**src/rtl/mem_arb_pkg.sv**
```systemverilog
// Shared types and width defaults for the IF/MEM single-port memory arbiter.
// Pure declarations: no latency, no flow control.
package mem_arb_pkg;

  localparam int MEM_ARB_ADDR_W = 32;
  localparam int MEM_ARB_DATA_W = 32;

  typedef enum logic {
    ARB_IDLE = 1'b0,
    ARB_WAIT = 1'b1
  } arb_state_e;

  typedef enum logic [1:0] {
    OWN_NONE = 2'd0,
    OWN_IF   = 2'd1,
    OWN_DM   = 2'd2
  } arb_owner_e;

endpackage

```
**src/rtl/mem_arb_starve_ctr.sv**
```systemverilog
// Saturating count of consecutive data grants taken while a fetch waits.
// Clear beats increment; full holds until cleared, no backpressure.
module mem_arb_starve_ctr #(
  parameter int MAX = 4,
  localparam int W = $clog2(MAX + 1)
) (
  input  logic         clk,
  input  logic         reset,
  input  logic         clr,
  input  logic         inc,
  output logic [W-1:0] cnt,
  output logic         full
);

  assign full = (cnt == W'(MAX));

  always_ff @(posedge clk or posedge reset) begin
    if (reset) begin
      cnt <= '0;
    end else if (clr) begin
      cnt <= '0;
    end else if (inc && !full) begin
      cnt <= cnt + 1'b1;
    end
  end

endmodule

```
**src/rtl/mem_port_arbiter.sv**
```systemverilog
// Fetch/data arbiter onto one single-port memory, one outstanding access; issue 1 cycle after request, completion passed through combinationally.
// Requesters stall on req & ~rvalid; data wins unless MEM_ARB_STARVE_GUARD_EN forces a fetch after STARVE_MAX data grants.
module mem_port_arbiter
  import mem_arb_pkg::*;
#(
  parameter int ADDR_W = MEM_ARB_ADDR_W,
  parameter int DATA_W = MEM_ARB_DATA_W
`ifdef MEM_ARB_STARVE_GUARD_EN
  ,
  parameter int STARVE_MAX = 4
`endif
) (
  input  logic              clk,
  input  logic              reset,
  input  logic              if_req,
  input  logic [ADDR_W-1:0] if_addr,
  output logic              if_gnt,
  output logic              if_rvalid,
  output logic [DATA_W-1:0] if_rdata,
  input  logic              dm_req,
  input  logic              dm_we,
  input  logic [ADDR_W-1:0] dm_addr,
  input  logic [DATA_W-1:0] dm_wdata,
  output logic              dm_gnt,
  output logic              dm_rvalid,
  output logic [DATA_W-1:0] dm_rdata,
  output logic              mem_req,
  output logic              mem_we,
  output logic [ADDR_W-1:0] mem_addr,
  output logic [DATA_W-1:0] mem_wdata,
  input  logic              mem_rvalid,
  input  logic [DATA_W-1:0] mem_rdata
);

  localparam logic [ADDR_W-1:0] ALIGN_MASK = ~ADDR_W'(3);

  arb_state_e state_q, state_d;
  arb_owner_e owner_q, owner_d;
  logic       sel_if, sel_dm;
  logic       if_force;

`ifdef MEM_ARB_STARVE_GUARD_EN
  localparam int STARVE_W = $clog2(STARVE_MAX + 1);

  logic [STARVE_W-1:0] starve_cnt;
  logic                starve_full;

  // Any cycle without a pending fetch breaks the "consecutive" run.
  mem_arb_starve_ctr #(
    .MAX (STARVE_MAX)
  ) u_starve_ctr (
    .clk   (clk),
    .reset (reset),
    .clr   (~if_req | sel_if),
    .inc   (sel_dm & if_req),
    .cnt   (starve_cnt),
    .full  (starve_full)
  );

  assign if_force = starve_full & if_req;
`else
  assign if_force = 1'b0;
`endif

  always_comb begin
    sel_if = 1'b0;
    sel_dm = 1'b0;
    if (state_q == ARB_IDLE) begin
      if (if_req && (!dm_req || if_force)) begin
        sel_if = 1'b1;
      end else if (dm_req) begin
        sel_dm = 1'b1;
      end
    end
  end

  always_ff @(posedge clk or posedge reset) begin
    if (reset) begin
      state_q <= ARB_IDLE;
      owner_q <= OWN_NONE;
    end else begin
      state_q <= state_d;
      owner_q <= owner_d;
    end
  end

  always_comb begin
    state_d = state_q;
    owner_d = owner_q;
    case (state_q)
      ARB_IDLE: begin
        if (sel_if) begin
          state_d = ARB_WAIT;
          owner_d = OWN_IF;
        end else if (sel_dm) begin
          state_d = ARB_WAIT;
          owner_d = OWN_DM;
        end
      end
      ARB_WAIT: begin
        if (mem_rvalid) begin
          state_d = ARB_IDLE;
          owner_d = OWN_NONE;
        end
      end
      default: begin
        state_d = ARB_IDLE;
        owner_d = OWN_NONE;
      end
    endcase
  end

  // Completion is gated by WAIT so a late or spurious mem_rvalid never leaks out.
  always_comb begin
    if_rvalid = (state_q == ARB_WAIT) && (owner_q == OWN_IF) && mem_rvalid;
    dm_rvalid = (state_q == ARB_WAIT) && (owner_q == OWN_DM) && mem_rvalid;
    if_rdata  = (owner_q == OWN_IF) ? mem_rdata : '0;
    dm_rdata  = (owner_q == OWN_DM) ? mem_rdata : '0;
  end

  // Command register: strobes last one cycle, address/data hold until the next issue.
  always_ff @(posedge clk or posedge reset) begin
    if (reset) begin
      mem_req   <= 1'b0;
      mem_we    <= 1'b0;
      mem_addr  <= '0;
      mem_wdata <= '0;
      if_gnt    <= 1'b0;
      dm_gnt    <= 1'b0;
    end else begin
      mem_req <= sel_if | sel_dm;
      if_gnt  <= sel_if;
      dm_gnt  <= sel_dm;
      if (sel_if) begin
        mem_we    <= 1'b0;
        mem_addr  <= if_addr & ALIGN_MASK;
        mem_wdata <= '0;
      end else if (sel_dm) begin
        mem_we    <= dm_we;
        mem_addr  <= dm_addr & ALIGN_MASK;
        mem_wdata <= dm_wdata;
      end
    end
  end

endmodule

```
**config.mk**
```make
export PLATFORM = asap7
export DESIGN_NAME = mem_port_arbiter
export DESIGN_NICKNAME = d
export VERILOG_FILES = /design/src/rtl/mem_arb_pkg.sv /design/src/rtl/mem_arb_starve_ctr.sv /design/src/rtl/mem_port_arbiter.sv
export SDC_FILE = /design/constraint.sdc
export NUM_CORES = 1
export LEC_CHECK = 0
export ABC_AREA = 1
export BUFFER_PORTS_ARGS = -buffer_cell BUFx4_ASAP7_75t_R
export CAP_MARGIN = 15
export CORE_MARGIN = 1.2
export CORE_UTILIZATION = 42
export CORNER = WC
export DETAILED_ROUTE_END_ITERATION = 10
export GPL_TIMING_DRIVEN = 0
export PLACE_DENSITY = 0.79
export SETUP_SLACK_MARGIN = 5.0
export SKIP_LAST_GASP = 1
export SLEW_MARGIN = 20
export SYNTH_ARGS = -nofsm -noshare
export SYNTH_HDL_FRONTEND = slang
export SYNTH_SLANG_ARGS = --single-unit
```
**constraint.sdc**
```tcl
# times in ps, capacitances in fF
create_clock -name clk -period 368 [get_ports clk]
set_clock_uncertainty 5 [all_clocks]
set_input_delay 73.6 -clock clk [delete_from_list [all_inputs] [get_ports clk]]
set_output_delay 73.6 -clock clk [all_outputs]
set_load 5 [all_outputs]
```
# [Word-level counts from Yosys, hierarchy flattened]
# Index checks and enable logic that the tools add are counted.
[word_totals] ff_bits=71 out_inout_bits=134 wordCells=43
[op_classes] n_eq_ne=4 n_mux=21 bitwise=2 reduce_logical=8
[ops] cell="$mux W32" n=6
[ops] cell="$mux W1" n=10
[ops] cell="$mux W2" n=3
[ops] cell="$logic_and A1 B1 Y1" n=5
[ops] cell="$pmux W2 S2" n=1
[ops] cell="$ne A3 B3 Y1 const B" n=1
[ops] cell="$eq A2 B1 Y1 const B" n=1
[ops] cell="$eq A2 B2 Y1 const B" n=1
[ops] cell="$ne A2 B2 Y1 const B" n=1
[ops] cell="$pmux W1 S2" n=1
[ops] cell="$reduce_and A2 Y1" n=1
[ops] cell="$reduce_bool A2 Y1" n=1
[ops] cell="$logic_not A1 Y1" n=1
[ops] cell="$not A1 Y1" n=1
[ops] cell="$or A1 B1 Y1" n=1

# [Logic depth before layout (Yosys ltp)]
# Gate-level depths: netlist of run 1.
[logic_depth] word_depth=7 depth_mapped=6 mapped_depth_nobuf=4

# [Worst setup path after synthesis of run 1]
# Ideal clock, no wire load.
[synth_timing] path_kind="reg-to-output" from="register owner_q[1]" to="output port dm_rdata[10]" arrival_time_ps=266.4 t_required_ps=289.4 slack_ps=23.0 stages_incl_launch_ff=5 path_buffers=2 cell_sequence="DFFASRHQNx1 > BUFx2 > INVx2 > BUFx2 > AND3x1"
[synth_between] elab_chain_len=2
[synth_lines] item="from (decl)" line_no="mem_port_arbiter.sv:38" text="arb_owner_e owner_q, owner_d;"
[synth_lines] item="from (signal assigned)" line_no="mem_port_arbiter.sv:83" text="owner_q <= owner_d;"
[synth_lines] item="$eq A2 B2 Y1" line_no="mem_port_arbiter.sv:118" text="dm_rdata = (owner_q == OWN_DM) ? mem_rdata : '0;"
[synth_lines] item="$mux W32" line_no="mem_port_arbiter.sv:118"
[synth_lines] item="to (decl)" line_no="mem_port_arbiter.sv:26" text="output logic [DATA_W-1:0] dm_rdata,"
# No other way between the ends.

# [Worst setup path in the final report of run 1]
[layout_timing] from="register owner_q[0]" to="output port if_rdata[12]"
[layout_between] elab_chain_len=2
[layout_lines] item="$eq A2 B1 Y1" line_no="mem_port_arbiter.sv:117" text="if_rdata = (owner_q == OWN_IF) ? mem_rdata : '0;"
[layout_lines] item="$mux W32" line_no="mem_port_arbiter.sv:117"
[layout_lines] item="to (decl)" line_no="mem_port_arbiter.sv:19" text="output logic [DATA_W-1:0] if_rdata,"
# No other way between the ends.

==> results of run 1 <==
==> per-layer routing <==
metal	track usage [%]	wire, um	vias up
M7	0	0	-
M2	20.2	561	2686
M5	5.14	134	0
M3	20.2	813	422
M4	7.26	273	146
M1	-	-	1985
M6	0	0	0
==> timing repair <==
action	CTS	global route
setup endpoints to repair	66	84
hold buffers	1	1
gates resized for setup	137	60
pin swaps	0	3
hold endpoints to repair	10	1
setup buffers	3	4
cloned	7	0
==> flip-flops by register name, indices dropped and copies added (netlist names) <==
register	flops
if_gnt	1
state_q	1
mem_req	1
dm_gnt	1
mem_addr	30
mem_we	1
owner_q	2
mem_wdata	32
==> worst register-to-register path: stages (launching register included) <==
cell and delay (ps):
DFFASRHQNx1 100, BUFx6f 35, BUFx2 43, OAI21x1 25, BUFx12 45, BUFx2 39
BUFx2 37, NAND2x1 16, NAND2x1 18
==> synthesized netlist by cell type <==
master       instances
AO22x1               3
BUFx2               16
NAND2x2             12
AO22x2              30
INVx2                3
NOR2x2               1
BUFx6f               6
AO21x1               1
TIEHIx1              1
AND4x1               2
INVx3                1
DFFASRHQNx1         69
AND3x1              64
TIELOx1              1
BUFx12f              3
OAI21x1              4
BUFx3                1
BUFx5                1
AOI21x1             30
INVx1              100
BUFx4f               6
NOR2x1              30
NAND2x1             50
==> worst min path at each step <==
stage / slack, ps / cells past startpoint / start / to
after floorplan: 75 / 2 / if_addr[16] / mem_addr[16]$_DFFE_PP0P_
after global placement: 94 / 2 / mem_wdata[6]$_DFFE_PP0P_ / mem_wdata[6]$_DFFE_PP0P_
after detailed placement: 94 / 2 / mem_wdata[21]$_DFFE_PP0P_ / mem_wdata[21]$_DFFE_PP0P_
after CTS: 4 / 3 / if_addr[19] / mem_addr[19]$_DFFE_PP0P_
after global routing: 0.1 / 3 / if_addr[16] / mem_addr[16]$_DFFE_PP0P_
final: 7 / 3 / if_addr[31] / mem_addr[31]$_DFFE_PP0P_
==> report_power, final <==
part / internal (W) / total, W / switching [W]
Sequential: 0.000227 / 0.000243 / 0.0000157
Combinational: 0.000276 / 0.000613 / 0.000335
Clock: 0.0000445 / 0.000117 / 0.0000728
Total: 0.000548 / 0.000973 / 0.000424
==> kinds of logic after synthesis <==
| group | count (synthesis) |
|---|---|
| simple gates | 159 |
| other cells | 2 |
| flops | 69 |
| compound gates | 68 |
| buf+inv | 137 |
==> through the flow <==
stage | TNS [ps] | setup slack, ps | area, um^2 | utilization, %
floorplan | 0 | 23.0 | 61.1 | -
global placement | -164 | -7.49 | 90.3 | 66.4
detailed placement | -353 | -10.9 | 91.0 | 66.9
CTS | -4464 | -72.1 | 96.5 | 71.0
global route | -5233 | -85.9 | 98.5 | 72.4
finish | -4176 | -72.1 | 98.5 | 72.4
==> cell type report <==
class | instances | area (um^2)
tie | 71 | 3.11
buffer | 33 | 4.40
clock inverter | 7 | 0.933
timing repair inverter | 1 | 0.102
clock buffer | 9 | 0.919
tap | 86 | 2.51
fill | 687 | 37.5
timing repair buffer | 278 | 31.8
multi-input combinational | 227 | 23.8
sequential | 69 | 26.2
inverter | 104 | 4.86
==> placed cells by master, fill, tap and decap left out, types with 3 or more instances in the layout <==
cell type      n
NOR2x1        30
NAND2x1       50
AOI21x1       30
DFFASRHQNx1   69
OAI21x1        4
BUFx6f        88
BUFx4f         6
TIEHIx1       69
BUFx3          7
BUFx2         10
BUFx4        204
AND3x1        62
NAND2x2       12
AO22x2        30
INVx1         98
INVx5          3
AO22x1         3
INVx3          3
==> out/metrics.yaml, run 1 <==
status: "complete, but fails checks"
violations: "negative setup slack"
slew_viol_final: 0
maxCapViolations: 0
synth_xor_area_share_pct: 0
hold_viol: 0
drt_iter0_markers: 96
setup_slack_ps: -72.1
ff2ff_setup_slack_ps: -20
rr_endpoint: "mem_addr[16]$_DFFE_PP0P_"
vias_per_cell: 5.92
power_w: 0.000973
yosys.area_share.adder_pct: 0
io_pins: 268
cts-root-buf: "BUFx4"
dieArea_um2: 201
vdd_drop_max_uv: 4610
end_kind: "output pin"
cp-endpoint: "if_rdata[12]"
crit_path_top_delay_cell: "DFFASRHQNx1"
htreeDepth: 3
layout.cells.non_filler: 885
grt_pass1_vias: 5222
crit_path_cell_trace: "BUFx6f > INVx8 > BUFx6f > AND3x1 > BUFx6f"
wirelength_mm: 1.78
required_ps: 289
hold_ws_ps: 7.00
grt_start_max_net_pins: 33
die_x_um: 14.2
fmax_ghz: 2.27
cts.clk_slew.worst_paths_ps: 41
yosys_warnings: 1
cts_sinks: 69
rows: 43
coreArea_um2: 136
syn-mean-instance-area_um2: 0.134
startpoint_type: "register"
r2r_start: "state_q$_DFF_PP0_"
cpPeakStageDelay_ps: 97
path_buf_inv: 4
drive_above_1_share_pct: 47.4
synth_comb_area_leader: "simple AND/OR/NAND/NOR gates"
numCtsBuffers: 9
cts_buffer_depth: 2
dr.pass1.iters: 4
reg2reg_depth: 8
crit_cells: 5
grt_util_all_layers_pct: 10.6
p_leak_nw: 1360
finalSetupViolations: 69
dp.cells: 853
ys_seq_elements: 69
wl_per_cell_um: 2.01
syn_inst: 435
crit_family: "buffers and inverters"
critPathLaunch: "owner_q[0]$_DFFE_PP0P_"
floorplan.initialDensity_pct: 42.7
cp_common_cell: "BUFx6f"
period_needed_ps: 440
min_path_type: "in -> reg"
tightest_slew_ps: 61.4
antenna_left: 0
worstSkewPairLatency_ps: 94
die_y_um: 14.2
drc: 0
rsz0062_at_grt: "yes"
synth-compound-area-share_pct: 15.2
finalCritPeriodShare_pct: 120
p_per_area_mw_per_mm2: 9880
synthTopCellsByArea: "DFFASRHQNx1 (45%), AND3x1 (9.6%), AO22x2 (7.5%)"
cts_tree: "done"
synth-simple-area-share_pct: 25.3
antenna_cells: 0
synth_top_area_share_pct: 45.0
place.detailed.hpwl_mm: 1.41
overflow: 0
yosysUniqueCellTypes: 23
worstPathMaxFanout: 8
max_slew_margin_pct: 80.8
vias: 5239
place_congestion: 0.598
ys_seq_area_share_pct: 45.0
synth_area_um2: 58.1
port_buffers: 261
syn2layout_area_growth_pct: 69.5
synth_top_area_cell: "DFFASRHQNx1"
worstPathArrival_ps: 361
crit_type: "reg -> out"
grt_pass1_wl_mm: 2.65
nets: 928
Power figures use the tool's default switching activity.
==> run 2, diff against run 1 <==
PLACE_DENSITY = 0.87   (was 0.79)
==> out/metrics.yaml, run 2 (synthesis gave the netlist of run 1 again) <==
status: "complete, but fails checks"
violations: "negative setup slack"
p_int_w: 0.000568  # +3.7%
min_path_type: "in -> reg"
syn2layout_area_growth_pct: 70.8
ff2ff_setup_slack_ps: 26  # +45 ps
cts_buffer_depth: 2  # unchanged
vias_per_cell: 5.97  # +0.88%
wl_per_cell_um: 2.03  # +0.95%
nets: 931  # +0.32%
drt_iter0_markers: 144  # +50%
reg.largest.list: "mem_wdata (32), mem_addr (30), owner_q (2)"
antenna_left: 0  # unchanged
overflow: 0  # unchanged
finalCritPeriodShare_pct: 118  # -1.3 points
crit_type: "reg -> out"
end_kind: "output pin"
layout.cells.non_filler: 888  # +0.34%
p_seq_share_pct: 24.5  # -0.5 points
regMostFlops: "mem_wdata"
final_cell_mix: "BUFx4 (204), INVx1 (99), BUFx6f (87)"
cts-root-buf: "BUFx4"
numCtsBuffers: 9  # unchanged
p_leak_nw: 1380  # +1.6%
floorplan.initialDensity_pct: 42.7  # unchanged
dr.pass1.iters: 4  # unchanged
grt_pass1_wl_mm: 2.76  # +4.0%
required_ps: 289  # about the same
hold_ws_ps: 10.2  # +3.24 ps
power_frac_comb_pct: 62.6  # -0.4 points
power_w: 0.000991  # +1.9%
hold_viol: 0  # unchanged
port_buffers: 261  # unchanged
critPathLaunch: "owner_q[1]$_DFFE_PP0P_"
rows: 43  # unchanged
reg2reg_depth: 7  # -1
period_needed_ps: 435  # -4.63 ps
r2r_start: "state_q$_DFF_PP0_"
nFillCells: 633  # -7.9%
die_x_um: 14.2  # unchanged
cts.clk_slew.worst_paths_ps: 36  # -4 ps
grt_pass1_vias: 5364  # +2.7%
vdd_drop_max_uv: 4340  # -5.9%
worstPathMaxFanout: 8  # unchanged
whs_path_depth: 3  # unchanged
htreeDepth: 3  # unchanged
max_slew_margin_pct: 80.9  # about the same
final_common_cell: "BUFx4"
antenna_cells: 0  # unchanged
grt_util_all_layers_pct: 11.0  # +0.37 points
maxCapViolations: 0  # unchanged
drive_above_1_share_pct: 48.0  # +0.57 points
worstSkewPairLatency_ps: 92  # -2 ps
cts_tree: "done"
pwr-share-clk_pct: 12.9  # +0.8 points
dp.cells: 853  # unchanged
startpoint_type: "register"
wirelength_mm: 1.81  # +1.3%
place.detailed.hpwl_mm: 1.44  # +2.3%
final_area_um2: 99.3  # +0.80%
p_per_area_mw_per_mm2: 9980  # +1.1%
p_switching_w: 0.000422  # -0.38%
worstPathArrival_ps: 357  # -5 ps
place_congestion: 0.604  # +1.2%
largest_reg_flops: 32  # unchanged
coreArea_um2: 136  # unchanged
placed_area_um2: 91.0  # unchanged
setup_slack_ps: -67.4  # +4.63 ps
fmax_ghz: 2.30  # +1.1%
die_y_um: 14.2  # unchanged
drc: 0  # unchanged
tightest_slew_ps: 61.2  # -0.240 ps
rr_endpoint: "owner_q[0]$_DFFE_PP0P_"
slew_viol_final: 0  # unchanged
finalSetupViolations: 66  # -4.3%
io_pins: 268  # unchanged
cp-endpoint: "dm_rdata[9]"
cts_sinks: 69  # unchanged
grt_start_max_net_pins: 32  # -3.0%
swShare_pct: 42.6  # -0.97 points
rsz0062_at_grt: "yes"
dieArea_um2: 201  # unchanged
vias: 5303  # +1.2%
run 2: worst max-delay path: stages (launching register included):
cell and delay, ps:
DFFASRHQNx1 97, BUFx6f 41, INVx8 19, BUFx6f 30, AND3x1 42, BUFx6f 33
run 2: metrics by stage:
stage / worst slack, ps / TNS (ps) / util [%]
after floorplan: 23.0 / 0 / -
after global placement: -10.7 / -222 / 66.4
after detailed placement: -15.1 / -413 / 66.9
after CTS: -73.0 / -4464 / 72.1
after global routing: -82.0 / -5132 / 73.0
final: -67.4 / -4151 / 73.0
run 2: power groups by stage:
| stage | clock [W] | combinational, W | sequential (W) |
|---|---|---|---|
| after floorplan | 0 | 0.000361 | 0.000245 |
| after CTS | 0.000129 | 0.000609 | 0.000243 |
| after detailed placement | 0 | 0.000557 | 0.000248 |
| after global placement | 0 | 0.000550 | 0.000247 |
| final | 0.000128 | 0.000621 | 0.000243 |
| after global routing | 0.000135 | 0.000642 | 0.000246 |
run 2: worst min path at each step:
stage | to | startpoint
after CTS | mem_addr[16]$_DFFE_PP0P_ | if_addr[16]
after global routing | mem_addr[16]$_DFFE_PP0P_ | if_addr[16]
after detailed placement | mem_wdata[16]$_DFFE_PP0P_ | reset
final | mem_addr[16]$_DFFE_PP0P_ | if_addr[16]
after global placement | mem_wdata[17]$_DFFE_PP0P_ | mem_wdata[17]$_DFFE_PP0P_
after floorplan | mem_addr[16]$_DFFE_PP0P_ | if_addr[16]
run 2: final cells by class:
class	instances	area (um^2)	share of cell area, %
inverters	104	4.84	4.88
well taps	86	2.51	2.53
tie cells	71	3.11	3.13
plain buffers	32	4.26	4.29
flip-flops and latches	69	26.2	26.3
repair buffers	283	32.4	32.6
clock buffers	11	1.33	1.34
clock inverters	5	0.496	0.499
multi-input cells	227	24.2	24.4
run 2: timing repair:
action | CTS | global route
pin swaps | 1 | 2
setup buffers | 6 | 7
gates resized for setup | 184 | 15
hold buffers | 1 | 0
endpoints found under the setup margin | 66 | 99
hold endpoints to repair | 11 | 0
gates cloned | 6 | 0
run 2: metal layers:
layer	global-route usage, %	up-vias	routed length (um)
M4	7.94	142	308
M6	0	0	0
M3	21.5	456	812
M1	-	1991	-
M2	20.2	2712	557
M7	0	-	0
M5	4.89	2	127
==> run 3, diff against run 2 <==
SKIP_CTS_REPAIR_TIMING = 1   (was unset)
==> out/metrics.yaml, run 3 (synthesis gave the netlist of run 1 again) <==
grt_pass1_wl_mm: 2.60  # -5.8%
worstSkewPairLatency_ps: 92  # about the same
cts.clk_slew.worst_paths_ps: 37  # about the same
cts_tree: "done"
reg.largest.list: "mem_wdata (32), mem_addr (30), owner_q (2)"
required_ps: 289  # about the same
reg2reg_depth: 7  # unchanged
worstPathMaxFanout: 9  # +1
numCtsBuffers: 9  # unchanged
tightest_slew_ps: 62.6  # +1.43 ps
largest_reg_flops: 32  # unchanged
io_pins: 268  # unchanged
cts_buffer_depth: 2  # unchanged
status: "complete, but fails checks"
syn2layout_area_growth_pct: 67.1
slew_viol_final: 0  # unchanged
holdCritStartpoint: "if_addr[16]"
grt_start_max_net_pins: 32  # unchanged
path_buf_inv: 4  # unchanged
r2r_start: "state_q$_DFF_PP0_"
antenna_cells: 0  # unchanged
vias: 5222  # -1.5%
violations: "negative setup slack"
grt_use_m2_pct: 19.2  # -1.0 points
drc: 0  # unchanged
die_y_um: 14.2  # unchanged
grt-busiest-layer: "M3"
hold_viol: 0  # unchanged
p_per_area_mw_per_mm2: 10000  # +0.35%
grt_pass1_vias: 5155  # -3.9%
dr.pass1.iters: 4  # unchanged
crit_cells: 5  # unchanged
fmax_ghz: 2.29  # -0.25%
coreArea_um2: 136  # unchanged
p_leak_nw: 1300  # -5.4%
rsz0062_at_grt: "yes"
vdd_drop_max_uv: 4320  # -0.36%
min_path_type: "in -> reg"
period_needed_ps: 437  # +1.11 ps
final_cell_mix: "BUFx4 (207), INVx1 (99), DFFASRHQNx1 (69), TIEHIx1 (69), AND3x1 (61)"
drt_iter0_markers: 81  # -44%
dieArea_um2: 201  # unchanged
cpPeakStageDelay_ps: 97  # about the same
use_m3_pct: 19.8  # -1.7 points
floorplan.initialDensity_pct: 42.7  # unchanged
m4_usage_pct: 7.92  # -0.020 points
wirelength_mm: 1.78  # -1.7%
nFillCells: 659  # +4.1%
vias_per_cell: 5.94  # -0.52%
nets: 922  # -0.97%
antenna_left: 0  # unchanged
htreeDepth: 3  # unchanged
crit_path_cell_trace: "BUFx6f > INVx8 > BUFx6f > AND3x1 > BUFx4f"
rows: 43  # unchanged
cts_sinks: 69  # unchanged
place.detailed.hpwl_mm: 1.44  # unchanged
setup_slack_ps: -68.6  # -1.11 ps
die_x_um: 14.2  # unchanged
crit_path_top_delay_cell: "DFFASRHQNx1"
dp.cells: 853  # unchanged
layout.core_utilization_pct: 71.4  # -1.6 points
critPathLaunch: "owner_q[0]$_DFFE_PP0P_"
end_kind: "output pin"
cp_common_cell: "BUFx6f"
crit_type: "reg -> out"
finalSetupViolations: 66  # unchanged
grt_util_all_layers_pct: 10.3  # -0.67 points
finalCritPeriodShare_pct: 119  # +0.30 points
cts-root-buf: "BUFx4"
overflow: 0  # unchanged
worstPathArrival_ps: 358  # about the same
drive_above_1_share_pct: 47.0  # -0.97 points
max_slew_margin_pct: 80.4  # -0.45 points
place_congestion: 0.604  # unchanged
startpoint_type: "register"
crit_family: "buffers and inverters"
whs_path_depth: 3  # unchanged
regMostFlops: "mem_wdata"
wl_per_cell_um: 2.02  # -0.65%
port_buffers: 261  # unchanged
layout.cells.non_filler: 879  # -1.0%
maxCapViolations: 0  # unchanged
final_area_um2: 97.1  # -2.2%
placed_area_um2: 91.0  # unchanged
final_common_cell: "BUFx4"
[run 3: changes by cell type in the layout (fill, tap and decap cells not counted), moves of 4 or more]
cell,delta
BUFx2,-5
AND3x4,-5
BUFx4f,+25
BUFx6f,-30
BUFx3,-4
[run 3: tightest hold or removal path: cells and delay by family]
family          cells  cell delay, ps
buf+inv             1              34
compound gates      1              16
simple gates        1              11
[run 3: final timing paths]
path / endpoint / slack, ps
max in group asynchronous: mem_addr[15]$_DFFE_PP0P_ / 215
worst min register to register: mem_wdata[18]$_DFFE_PP0P_ / 95
worst max register to register: mem_addr[26]$_DFFE_PP0P_ / 9
min in group asynchronous: mem_wdata[22]$_DFFE_PP0P_ / 18
worst min-delay path: mem_addr[16]$_DFFE_PP0P_ / 10
worst max-delay path: if_rdata[15] / -69
[run 3: report_power, final]
part | switching (W) | leakage (nW) | internal, W
clock | 0.0000684 | 31.8 | 0.0000589
sequential | 0.0000158 | 156 | 0.000227
combinational | 0.000334 | 1120 | 0.000267
[run 3: per-stage QoR]
step           setup TNS, ps  setup WS [ps]  power [W]  hold slack, ps
5_1_grt                -5163          -85.5    0.00100            4.44
3_5_place_dp            -413          -15.1   0.000805            94.4
6_report               -4093          -68.6   0.000973            9.99
3_3_place_gp            -222          -10.7   0.000797            94.2
4_1_cts                -7264           -123   0.000932           -10.9
2_1_floorplan              0           23.0   0.000606            74.6
[run 3: area by class of cell]
type	count	area (um^2)	area share, %
sequential	69	26.2	26.9
tie	71	3.11	3.20
clock inverter	5	0.496	0.511
multi-input combinational	227	23.7	24.4
buffer	33	4.52	4.65
inverter	104	4.84	4.98
timing repair buffer	272	30.4	31.3
clock buffer	11	1.33	1.37
timing repair inverter	1	0.0875	0.0901
tap	86	2.51	2.58
[run 3: metal layers]
metal / vias to the layer above / routed length (um)
M1: 1973 / -
M2: 2664 / 556
M3: 453 / 810
M4: 128 / 306
M5: 4 / 102
M6: 0 / 0
M7: - / 0
